$ cat src/rtl/shot_controller.sv
// rtl/shot_controller.sv - one-shot-at-a-time battleship fire controller with sink halo and scoring.
module shot_controller #(
    parameter int NUM_SHIPS = 5
) (
    input  logic                   clk,
    input  logic                   reset,
    input  logic                   fire_valid,
    output logic                   fire_ready,
    input  logic [3:0]             fire_row,
    input  logic [3:0]             fire_col,
    input  logic [299:0]           ship_map,
    input  logic [3*NUM_SHIPS-1:0] ship_len,
    output logic [99:0]            shot,
    output logic [99:0]            is_ship,
    output logic [99:0]            ship_sunk,
    output logic                   resp_valid,
    output logic [2:0]             resp_code,
    output logic [2:0]             resp_ship,
    output logic [6:0]             shot_count,
    output logic [2:0]             sunk_count,
    output logic                   game_over
);

    typedef enum logic [2:0] {IDLE, FIRE, SINK, RESP, OVER} state_t;

    localparam logic [2:0] C_MISS    = 3'd0;
    localparam logic [2:0] C_HIT     = 3'd1;
    localparam logic [2:0] C_SUNK    = 3'd2;
    localparam logic [2:0] C_REPEAT  = 3'd3;
    localparam logic [2:0] C_INVALID = 3'd4;
    localparam logic [2:0] NS        = 3'(NUM_SHIPS);

    state_t       state, state_n;
    logic [3:0]   row_q, col_q;
    logic [99:0]  shot_mask;
    logic [2:0]   hits [0:7];
    logic [2:0]   len_a [0:7];
    logic [2:0]   code_q, ship_q, sink_id;

    logic [6:0]   idx, req_idx;
    logic [8:0]   base;
    logic [2:0]   cur_id, cur_len, cur_hits, hits_inc;
    logic         id_ok, will_sink, req_bad, req_rep;
    logic [99:0]  member, halo;

    assign idx     = {3'd0, row_q} * 7'd10 + {3'd0, col_q};
    assign req_idx = {3'd0, fire_row} * 7'd10 + {3'd0, fire_col};
    assign base    = {2'd0, idx} * 9'd3;
    assign cur_id  = ship_map[base +: 3];
    assign req_bad = (fire_row > 4'd9) || (fire_col > 4'd9);
    assign req_rep = !req_bad && shot_mask[req_idx];

    always_comb begin
        for (int k = 0; k < 8; k++) len_a[k] = 3'd0;
        for (int k = 1; k <= NUM_SHIPS; k++) len_a[k] = ship_len[3*(k-1) +: 3];
    end

    // Hits saturate at the ship length, so a zero-length ship can never reach the sink condition.
    always_comb begin
        cur_len   = len_a[cur_id];
        cur_hits  = hits[cur_id];
        hits_inc  = cur_hits + 3'd1;
        id_ok     = (cur_id != 3'd0) && (cur_id <= NS);
        will_sink = id_ok && (cur_len != 3'd0) && (cur_hits != cur_len) && (hits_inc == cur_len);
    end

    always_comb begin
        for (int i = 0; i < 100; i++) begin
            is_ship[i] = (ship_map[3*i +: 3] != 3'd0) && (ship_map[3*i +: 3] <= NS);
            member[i]  = (sink_id != 3'd0) && (ship_map[3*i +: 3] == sink_id);
        end
    end

    // Halo is the 3x3 dilation of the sunk ship, clipped at the grid edges so nothing wraps.
    always_comb begin
        halo = '0;
        for (int r = 0; r < 10; r++) begin
            for (int c = 0; c < 10; c++) begin
                for (int dr = -1; dr <= 1; dr++) begin
                    for (int dc = -1; dc <= 1; dc++) begin
                        if ((r + dr >= 0) && (r + dr <= 9) && (c + dc >= 0) && (c + dc <= 9)) begin
                            if (member[(r + dr) * 10 + (c + dc)]) halo[r * 10 + c] = 1'b1;
                        end
                    end
                end
            end
        end
    end

    // Pulses decode straight from state so an asynchronous reset kills them in the same cycle.
    assign shot       = (state == FIRE) ? (100'(1) << idx) : '0;
    assign ship_sunk  = (state == SINK) ? halo : '0;
    assign fire_ready = (state == IDLE);
    assign game_over  = (state == OVER);

    always_comb begin
        state_n = state;
        case (state)
            IDLE: if (fire_valid) state_n = (req_bad || req_rep) ? RESP : FIRE;
            FIRE: state_n = will_sink ? SINK : RESP;
            SINK: state_n = RESP;
            RESP: state_n = (sunk_count == NS) ? OVER : IDLE;
            OVER: state_n = OVER;
            default: state_n = IDLE;
        endcase
    end

    always_ff @(posedge clk or posedge reset) begin
        if (reset) begin
            state      <= IDLE;
            row_q      <= 4'd0;
            col_q      <= 4'd0;
            shot_mask  <= '0;
            for (int k = 0; k < 8; k++) hits[k] <= 3'd0;
            code_q     <= 3'd0;
            ship_q     <= 3'd0;
            sink_id    <= 3'd0;
            shot_count <= 7'd0;
            sunk_count <= 3'd0;
            resp_valid <= 1'b0;
            resp_code  <= 3'd0;
            resp_ship  <= 3'd0;
        end else begin
            state      <= state_n;
            resp_valid <= 1'b0;
            case (state)
                IDLE: begin
                    if (fire_valid) begin
                        row_q  <= fire_row;
                        col_q  <= fire_col;
                        ship_q <= 3'd0;
                        code_q <= req_bad ? C_INVALID : C_REPEAT;
                    end
                end
                FIRE: begin
                    shot_mask[idx] <= 1'b1;
                    shot_count     <= shot_count + 7'd1;
                    if (id_ok) begin
                        if (cur_hits != cur_len) hits[cur_id] <= hits_inc;
                        code_q <= will_sink ? C_SUNK : C_HIT;
                        ship_q <= cur_id;
                        if (will_sink) sink_id <= cur_id;
                    end else begin
                        code_q <= C_MISS;
                        ship_q <= 3'd0;
                    end
                end
                SINK: sunk_count <= sunk_count + 3'd1;
                RESP: begin
                    resp_valid <= 1'b1;
                    resp_code  <= code_q;
                    resp_ship  <= ship_q;
                end
                default: ;
            endcase
        end
    end

endmodule

$ cat config.mk
export PLATFORM = asap7
export DESIGN_NAME = shot_controller
export DESIGN_NICKNAME = d
export VERILOG_FILES = /design/src/rtl/shot_controller.sv
export SDC_FILE = /design/constraint.sdc
export NUM_CORES = 1
export LEC_CHECK = 0
export ABC_AREA = 1
export BUFFER_PORTS_ARGS = -buffer_cell BUFx3_ASAP7_75t_R
export CORE_AREA = 1 1 22.5 28
export CORNER = BC
export DETAILED_ROUTE_END_ITERATION = 10
export DIE_AREA = 0 0 23.5 29
export GPL_ROUTABILITY_DRIVEN = 0
export MAX_ROUTING_LAYER = M5
export PLACE_DENSITY = 0.88
export SYNTH_ARGS = -nofsm -noshare
export SYNTH_HDL_FRONTEND = slang
export SYNTH_SLANG_ARGS = --single-unit
export TNS_END_PERCENT = 50
$ cat constraint.sdc
# times in ps, capacitances in fF
create_clock -name clk -period 720 [get_ports clk]
set_input_delay 108 -clock clk [delete_from_list [all_inputs] [get_ports clk]]
set_output_delay 108 -clock clk [all_outputs]
set_load 2 [all_outputs]
==> results.toml, run 1 <==
[yosys]
yosysTopAreaCellShare_pct = 16.9
yosys-top-cells-count = "INVx1 (495), NOR2x1 (425), AO21x1 (379)"
synth.most_common_cell = "INVx1"
synthTopCellsByArea = "DFFASRHQNx1 (17%), NOR2x1 (11%), AO21x1 (9.7%)"
async_flop_share_pct = 100
yosys.area.top_type = "DFFASRHQNx1"
synth_cell_types = 46
ys_ff_latch = 152
netlist_instances = 3214
yosysWarningCount = 1
avgSynthCellArea_um2 = 0.106
yosysSeqAreaShare_pct = 16.9
synth_ff_type = "DFFASRHQNx1"
synthesis.area_um2 = 341

[setup_path]
cp_slowest_cell = "NAND2x1"
crit_buf_inv = 3
worstSetupPathType = "reg -> reg"
cp_data_required_time_ps = 773
crit_path_start_kind = "flip-flop"
endpoint_kind = "flip-flop"
crit_path_max_fanout = 20
critPathMaxStageDelay_ps = 69
worst_path_most_repeated_cell = "NAND2x1"
worstPathArrival_ps = 692
crit_family = "simple AND/OR/NAND/NOR gates"
path_cells = "INVx1, NAND2x1, FAx1, INVx2, NAND2x1, BUFx3, NOR2x1, NOR2x1, AOI21x1, OAI21x1, AOI21x1, NOR2x2, NAND2x2, NAND3x1, OAI21x1, NOR2x2, XOR2x2, NAND2x1, OAI21x1, NOR2x2, NAND3x1, NAND2x1"

[clock_network]
insertion_delay_ps = 62
post_cts.repair.setup_buffers = 0
cts_sinks = 152
post_cts_resized = 0
cts_buffers = 17
path_clk_slew_ps = 12
cts_tree = "done"
hold_buffers = 0
cts_root_buf = "BUFx8"
clockBufferDepth = 2
htree_num_levels = 4

[route]
vias = 31950
drc = 0
wl_per_cell_um = 2.83
antenna_left = 0
wl_um = 11500
firstDrtPassIters = 4
via_per_inst = 7.83
drtIter0Drc = 736

[hold_path]
hold_path.class = "reg -> reg"

[run_status]
violations = "max-slew violations"
status = "finished with violations"

[job]
cap_viol_max_count = 0

[floorplan]
initial_utilization_pct = 59.5
die_area_um2 = 682
die_y_um = 29
die_w_um = 23.5
io_pins = 645
core_um2 = 573
placementRows = 99

[grt]
grt_usage_pct = 25.8
gr-total-overflow = 0
m4_usage_pct = 8.16
grt_pass1_wl_um = 16600
grt_pass1_vias = 28668
grt_max_degree = 93
grt_util_m2_pct = 39.7
use_m3_pct = 41.0
grt.busiest_layer = "M3"

[power]
switching_power_mw = 3.86
cellLeakagePower_nw = 252
seq_power_share_pct = 7.9
power_density_nw_per_um2 = 15900
p_int_mw = 2.58
switching_share_pct = 59.9
pwr-share-comb_pct = 85.9
ir_drop_uv = 18700
pwr-share-clk_pct = 6.2

[sta]
post-route-period-util_pct = 88.8
grt_setup_unrepaired = "false"
period_needed_ps = 639
maxSlewHeadroom_pct = -51.3
finalSetupViolations = 0
worst_slack_ps = 80.6
skew_ps = 9.71
fmax_mhz = 1560
hold_viol_final = 0
drv_slew = 53
worstMarginPinSlew_ps = 484
setup_tns_ps = 0

[layout]
n_antenna_cell = 0
final_cell_area_um2 = 406
drive_gt1_share_pct = 33.6
finalNetCount = 4199
instances_no_fill = 4079
area_growth_pct = 19.1

[placement]
pre_cts_slack_ps = 90.4
dpl_cell_area_um2 = 398
hpwl_um = 9440
dp_cells = 4047
io_buffers = 644
==> state kept, by name, indices dropped and copies added, names as in the netlist, 4 cells and up <==
signal / flops
col_q: 4
shot_mask: 100
shot_count: 7
hits: 15
row_q: 4
==> metal layers <==
metal / share of wire (%) / vias up / wire length [um]
M1: - / 11594 / -
M2: 28 / 16624 / 3180
M3: 48 / 3164 / 5590
M4: 17 / 568 / 1990
M5: 6.9 / 0 / 792
M6: 0 / 0 / 0
M7: 0 / - / 0
==> worst paths after layout <==
check                         startpoint            end  slack [ps]  depth (start not counted)
setup reg to reg                row_q[0]       hits[16]          81                         22
min in group asynchronous          reset  shot_count[4]          62                          2
hold reg to reg            shot_mask[74]  shot_mask[74]          37                          1
hold / removal             shot_mask[74]  shot_mask[74]          37                          1
max in group asynchronous          reset  shot_mask[15]         529                          3
setup / recovery                row_q[0]       hits[16]          81                         22
==> power groups by stage <==
stage	combinational, mW	sequential, mW	clock [mW]
6_report	5.53	0.508	0.397
3_5_place_dp	5.44	0.513	0
2_1_floorplan	4.80	0.493	0
5_1_grt	5.70	0.514	0.409
3_3_place_gp	5.38	0.511	0
4_1_cts	5.45	0.508	0.399
==> kinds of logic after synthesis <==
group | after synthesis | synth area share (%)
other cells | 1 | 0.0128
simple gates | 1099 | 29.4
compound gates | 1082 | 33.9
fa+ha+maj | 4 | 0.239
buf+inv | 694 | 11.0
xor+xnor | 182 | 8.57
flops | 152 | 16.9
==> cell type report <==
cell class	instances	area [um2]
multi-input combinational	2367	246
fill	3199	167
timing repair buffer	678	60.2
sequential	152	57.6
inverter	501	22.1
tie	152	6.65
tap	198	5.77
clock buffer	18	5.54
clock inverter	13	2.20
==> per-stage QoR <==
| step | hold WS [ps] | power [mW] | util [%] |
|---|---|---|---|
| after floorplan | 35.9 | 5.30 | - |
| final | 37.2 | 6.44 | 70.9 |
| after global routing | 38.4 | 6.62 | 70.9 |
| after global placement | 36.7 | 5.90 | 69.4 |
| after detailed placement | 37.2 | 5.95 | 69.4 |
| after CTS | 37.3 | 6.35 | 70.8 |
==> layout by cell type, fill, tap and decap left out, types with 15 or more instances in the layout <==
cell,Yosys,final
XNOR2x2,108,108
BUFx3,17,666
NAND3x1,17,17
AO21x1,379,379
NOR2x2,16,16
DFFASRHQNx1,152,152
NOR2x1,425,425
TIEHIx1,1,152
AND2x2,211,211
AO221x1,30,30
AND3x1,159,159
BUFx16f,0,17
AOI21x1,221,221
OA21x2,104,104
OAI21x1,256,256
INVx1,495,493
OR4x1,15,15
OA211x2,49,49
NAND2x1,207,207
XOR2x2,72,72
==> worst register-to-register path, stage by stage, from the launching register on <==
cell         delay (ps)
DFFASRHQNx1          63
INVx1                20
NAND2x1              15
FAx1                 49
INVx2                46
NAND2x1              72
BUFx3                40
NOR2x1               18
NOR2x1               11
AOI21x1              10
OAI21x1              14
AOI21x1              13
NOR2x2               20
NAND2x2              38
NAND3x1              42
OAI21x1              19
NOR2x2               28
XOR2x2               40
NAND2x1              10
OAI21x1              20
NOR2x2               23
NAND3x1              19
NAND2x1               8
(Power assumes the default switching activity.)
==> run 2, diff against run 1 <==
Settings changed: CELL_PAD_IN_SITES_DETAIL_PLACEMENT set to 0, CELL_PAD_IN_SITES_GLOBAL_PLACEMENT set to 1, CORE_AREA 1 1 22.5 28 to 1 1 25.8 32.1, DIE_AREA 0 0 23.5 29 to 0 0 26.8 33.1, PLACE_DENSITY 0.88 to not set, PLACE_DENSITY_LB_ADDON set to 0.1.
==> results.toml, run 2 (same netlist as run 1, synthesis figures left out) <==
[layout]
post-route-util_pct = 53.5
area_growth_pct = 19.5
instances_no_fill = 4110
largest_reg_flops = 100
layout_common_cells = "BUFx3 (671), INVx1 (493), NOR2x1 (425), AO21x1 (379), OAI21x1 (256)"
regArea_um2 = 57.6
largest-register = "shot_mask"
finalNetCount = 4200
multi_input_area_um2 = 246
reg_top3 = "shot_mask (100), hits (15), shot_count (7)"
drive_gt1_share_pct = 33.6
n_antenna_cell = 0
final_cell_area_um2 = 407
final_common_cell = "BUFx3"
fill_cells = 4465

[sta]
hold_viol_final = 0
fmax_mhz = 1550
setup_tns_ps = 0
period_needed_ps = 646
finalSetupViolations = 0
maxSlewHeadroom_pct = -4.67
drv_slew = 22
worst_slack_ps = 74.3
skew_ps = 7.17
grt_setup_unrepaired = "false"
post-route-period-util_pct = 89.7
holdWs_ps = 37.6
worstMarginPinSlew_ps = 335

[clock_network]
hold_buffers = 0
insertion_delay_ps = 62
post_cts.repair.setup_buffers = 0
cts_buffers = 17
cts_root_buf = "BUFx8"
htree_num_levels = 4
clockBufferDepth = 2
cts_tree = "done"
path_clk_slew_ps = 12
cts_sinks = 152
post_cts_resized = 0

[route]
m4_length_um = 1780
antenna_left = 0
drtIter0Drc = 602
via_per_inst = 7.90
vias = 32464
drt-m2-wl_um = 4240
firstDrtPassIters = 4
m3_length_um = 6370
drc = 0
wl_per_cell_um = 3.17
wl_um = 13000

[floorplan]
die_area_um2 = 887
die_y_um = 33.1
placementRows = 114
core_um2 = 761
initial_utilization_pct = 44.8
die_w_um = 26.8
io_pins = 645

[setup_path]
crit_path_start_kind = "flip-flop"
endpoint_kind = "flip-flop"
crit_path_max_fanout = 19
cp_data_required_time_ps = 773
worstPathArrival_ps = 699
worstSetupPathType = "reg -> reg"

[power]
design_power_total_mw = 6.51
ir_drop_uv = 12000
power_density_nw_per_um2 = 16000
cellLeakagePower_nw = 251

[run_status]
violations = "max-slew violations"
status = "finished with violations"

[placement]
io_buffers = 644
dp_cells = 4077
pre_cts_slack_ps = 82.9
hpwl_um = 10600
dpl_cell_area_um2 = 399

[hold_path]
hold_path.class = "reg -> reg"

[job]
cap_viol_max_count = 0

[grt]
grt_pass1_wl_um = 18400
grt_max_degree = 128
gr-total-overflow = 0
grt_usage_pct = 22.1
grt_pass1_vias = 29125
## run 2: cell type report
class / count / share of cell area (%)
clock buffer: 17 / 1.30
clock inverter: 14 / 0.734
inverter: 501 / 5.42
multi-input combinational: 2367 / 60.4
sequential: 152 / 14.1
tap: 228 / 1.63
tie: 152 / 1.63
timing repair buffer: 679 / 14.8
## run 2: final timing paths
| check | start | endpoint | slack [ps] | depth (start not counted) |
|---|---|---|---|---|
| worst max-delay path | row_q[0] | hits[9] | 74 | 21 |
| worst min-delay path | shot_mask[75] | shot_mask[75] | 38 | 1 |
| worst max register to register | row_q[0] | hits[9] | 74 | 21 |
| worst min register to register | shot_mask[75] | shot_mask[75] | 38 | 1 |
| max in group asynchronous | reset | shot_mask[25] | 504 | 3 |
| min in group asynchronous | reset | hits[7] | 67 | 2 |
## run 2: power breakdown
| part | total [mW] | switching, mW | internal (mW) | leakage, nW |
|---|---|---|---|---|
| sequential | 0.502 | 0.0723 | 0.430 | 16.2 |
| clock | 0.397 | 0.168 | 0.229 | 6.64 |
| combinational | 5.61 | 3.67 | 1.93 | 229 |
## run 2: per-layer routing
layer | GRT usage, % | part of all wire [%] | vias up
M3 | 35.4 | 49 | 2779
M4 | 7.21 | 14 | 481
M2 | 35.1 | 33 | 17609
M1 | - | - | 11595
M5 | 5.04 | 4.8 | 0
M6 | - | 0 | 0
M7 | - | 0 | -
## run 2: worst max-delay path: stages, from the launching register on
cell         delay (ps)
DFFASRHQNx1          63
INVx1                23
NAND2x1              12
FAx1                 22
FAx1                 37
AOI21x1              39
NOR2x1               70
INVx3                41
OAI21x1              15
NAND2x1              14
AOI21x1              25
NAND2x2              57
NOR2x1               25
NAND2x2              12
OAI21x1              17
NOR2x2               28
XOR2x2               38
NAND2x1               9
OAI21x1              19
NOR2x2               23
NAND3x1              20
NAND2x1               9
==> run 3, diff against run 2 <==
Settings changed: CORE_AREA 1 1 25.8 32.1 to 1 1 24.4 33.9, DIE_AREA 0 0 26.8 33.1 to 0 0 25.4 34.9.
==> results.toml, run 3 (same netlist as run 1, synthesis figures left out) <==
[placement]
pre_cts_slack_ps = 84.0
hpwl_um = 10500
dp_cells = 4090
io_buffers = 644

[clock_network]
hold_buffers = 0
htree_num_levels = 4
cts_tree = "done"
post_cts_resized = 0
post_cts.repair.setup_buffers = 0
cts_root_buf = "BUFx8"
clockBufferDepth = 2
path_clk_slew_ps = 11
cts_buffers = 17
cts_sinks = 152
insertion_delay_ps = 62

[grt]
grt_pass1_vias = 28845
grt_pass1_wl_um = 18200
grt_usage_pct = 22.1
gr-total-overflow = 0
grt_max_degree = 119

[setup_path]
crit_buf_inv = 2
crit_family = "simple AND/OR/NAND/NOR gates"
worstSetupPathType = "reg -> reg"
cp_slowest_cell = "NOR2x1"
critPathMaxStageDelay_ps = 70
crit_path_max_fanout = 19
cp_data_required_time_ps = 773
path_cells = "INVx1, NAND2x1, FAx1, FAx1, AOI21x1, NOR2x1, INVx3, OAI21x1, NAND2x1, AOI21x1, NAND2x2, NOR2x1, NAND2x2, OAI21x1, NOR2x2, XOR2x2, NAND2x1, OAI21x1, NOR2x2, NAND3x1, NAND2x1"
crit_path_start_kind = "flip-flop"
worstPathArrival_ps = 703
endpoint_kind = "flip-flop"
worst_path_most_repeated_cell = "NAND2x1"
ff2ff_setup_slack_ps = 70

[route]
drtIter0Drc = 686
antenna_left = 0
wl_per_cell_um = 3.13
drc = 0
wl_um = 12900
vias = 32111
via_per_inst = 7.79
firstDrtPassIters = 4

[floorplan]
core_um2 = 762
die_w_um = 25.4
die_area_um2 = 886
die_y_um = 34.9
placementRows = 121
io_pins = 645
initial_utilization_pct = 44.7

[layout]
final_common_cell = "BUFx3"
reg_top3 = "shot_mask (100), hits (15), shot_count (7)"
instances_no_fill = 4124
largest_reg_flops = 100
finalNetCount = 4199
largest-register = "shot_mask"
area_growth_pct = 19.4
layout_common_cells = "BUFx3 (664), INVx1 (493), NOR2x1 (425), AO21x1 (379), OAI21x1 (256)"
drive_gt1_share_pct = 33.6
n_antenna_cell = 0

[sta]
period_needed_ps = 650
worstMarginPinSlew_ps = 315
worst_slack_ps = 69.9
skew_ps = 6.36
drv_slew = 0
grt_setup_unrepaired = "false"
maxSlewHeadroom_pct = 1.70
post-route-period-util_pct = 90.3
setup_tns_ps = 0
finalSetupViolations = 0
fmax_mhz = 1540
hold_viol_final = 0

[power]
cellLeakagePower_nw = 252
power_density_nw_per_um2 = 16000
ir_drop_uv = 7990
design_power_total_mw = 6.53

[hold_path]
hold_path.class = "reg -> reg"

[run_status]
status = "completed"

[job]
cap_viol_max_count = 0
## run 3: final timing paths
check | startpoint | endpoint | depth (start not counted)
setup / recovery | row_q[0] | hits[15] | 21
hold / removal | shot_mask[6] | shot_mask[6] | 1
setup reg to reg | row_q[0] | hits[15] | 21
hold reg to reg | shot_mask[6] | shot_mask[6] | 1
max in group asynchronous | reset | shot_mask[12] | 4
min in group asynchronous | reset | shot_count[1] | 2
## run 3: final cells by class
cell class                 count  area (um2)
tie                          152        6.65
inverter                     501        22.1
tap                          242        7.06
sequential                   152        57.6
fill                        4369         355
timing repair buffer         678        60.5
clock inverter                11        1.25
multi-input combinational   2367         246
clock buffer                  21        6.02
## run 3: metrics by stage
stage	utilization, %	cell area [um2]	hold WS [ps]
floorplan	-	348	35.9
global placement	52.4	399	36.8
detailed placement	52.4	399	37.3
CTS	53.3	406	37.8
global route	53.4	407	38.4
finish	53.4	407	37.4
## run 3: routing by layer
layer / track usage (%) / wire length [um] / share of wire, %
M6: - / 0 / 0
M4: 6.50 / 1630 / 13
M7: - / 0 / 0
M5: 4.80 / 566 / 4.4
M3: 35.4 / 6340 / 49
M2: 35.9 / 4360 / 34
## run 3: power breakdown
group | switching, mW | internal, mW
clock network | 0.154 | 0.249
registers | 0.0732 | 0.430
logic | 3.68 | 1.94
total | 3.91 | 2.62
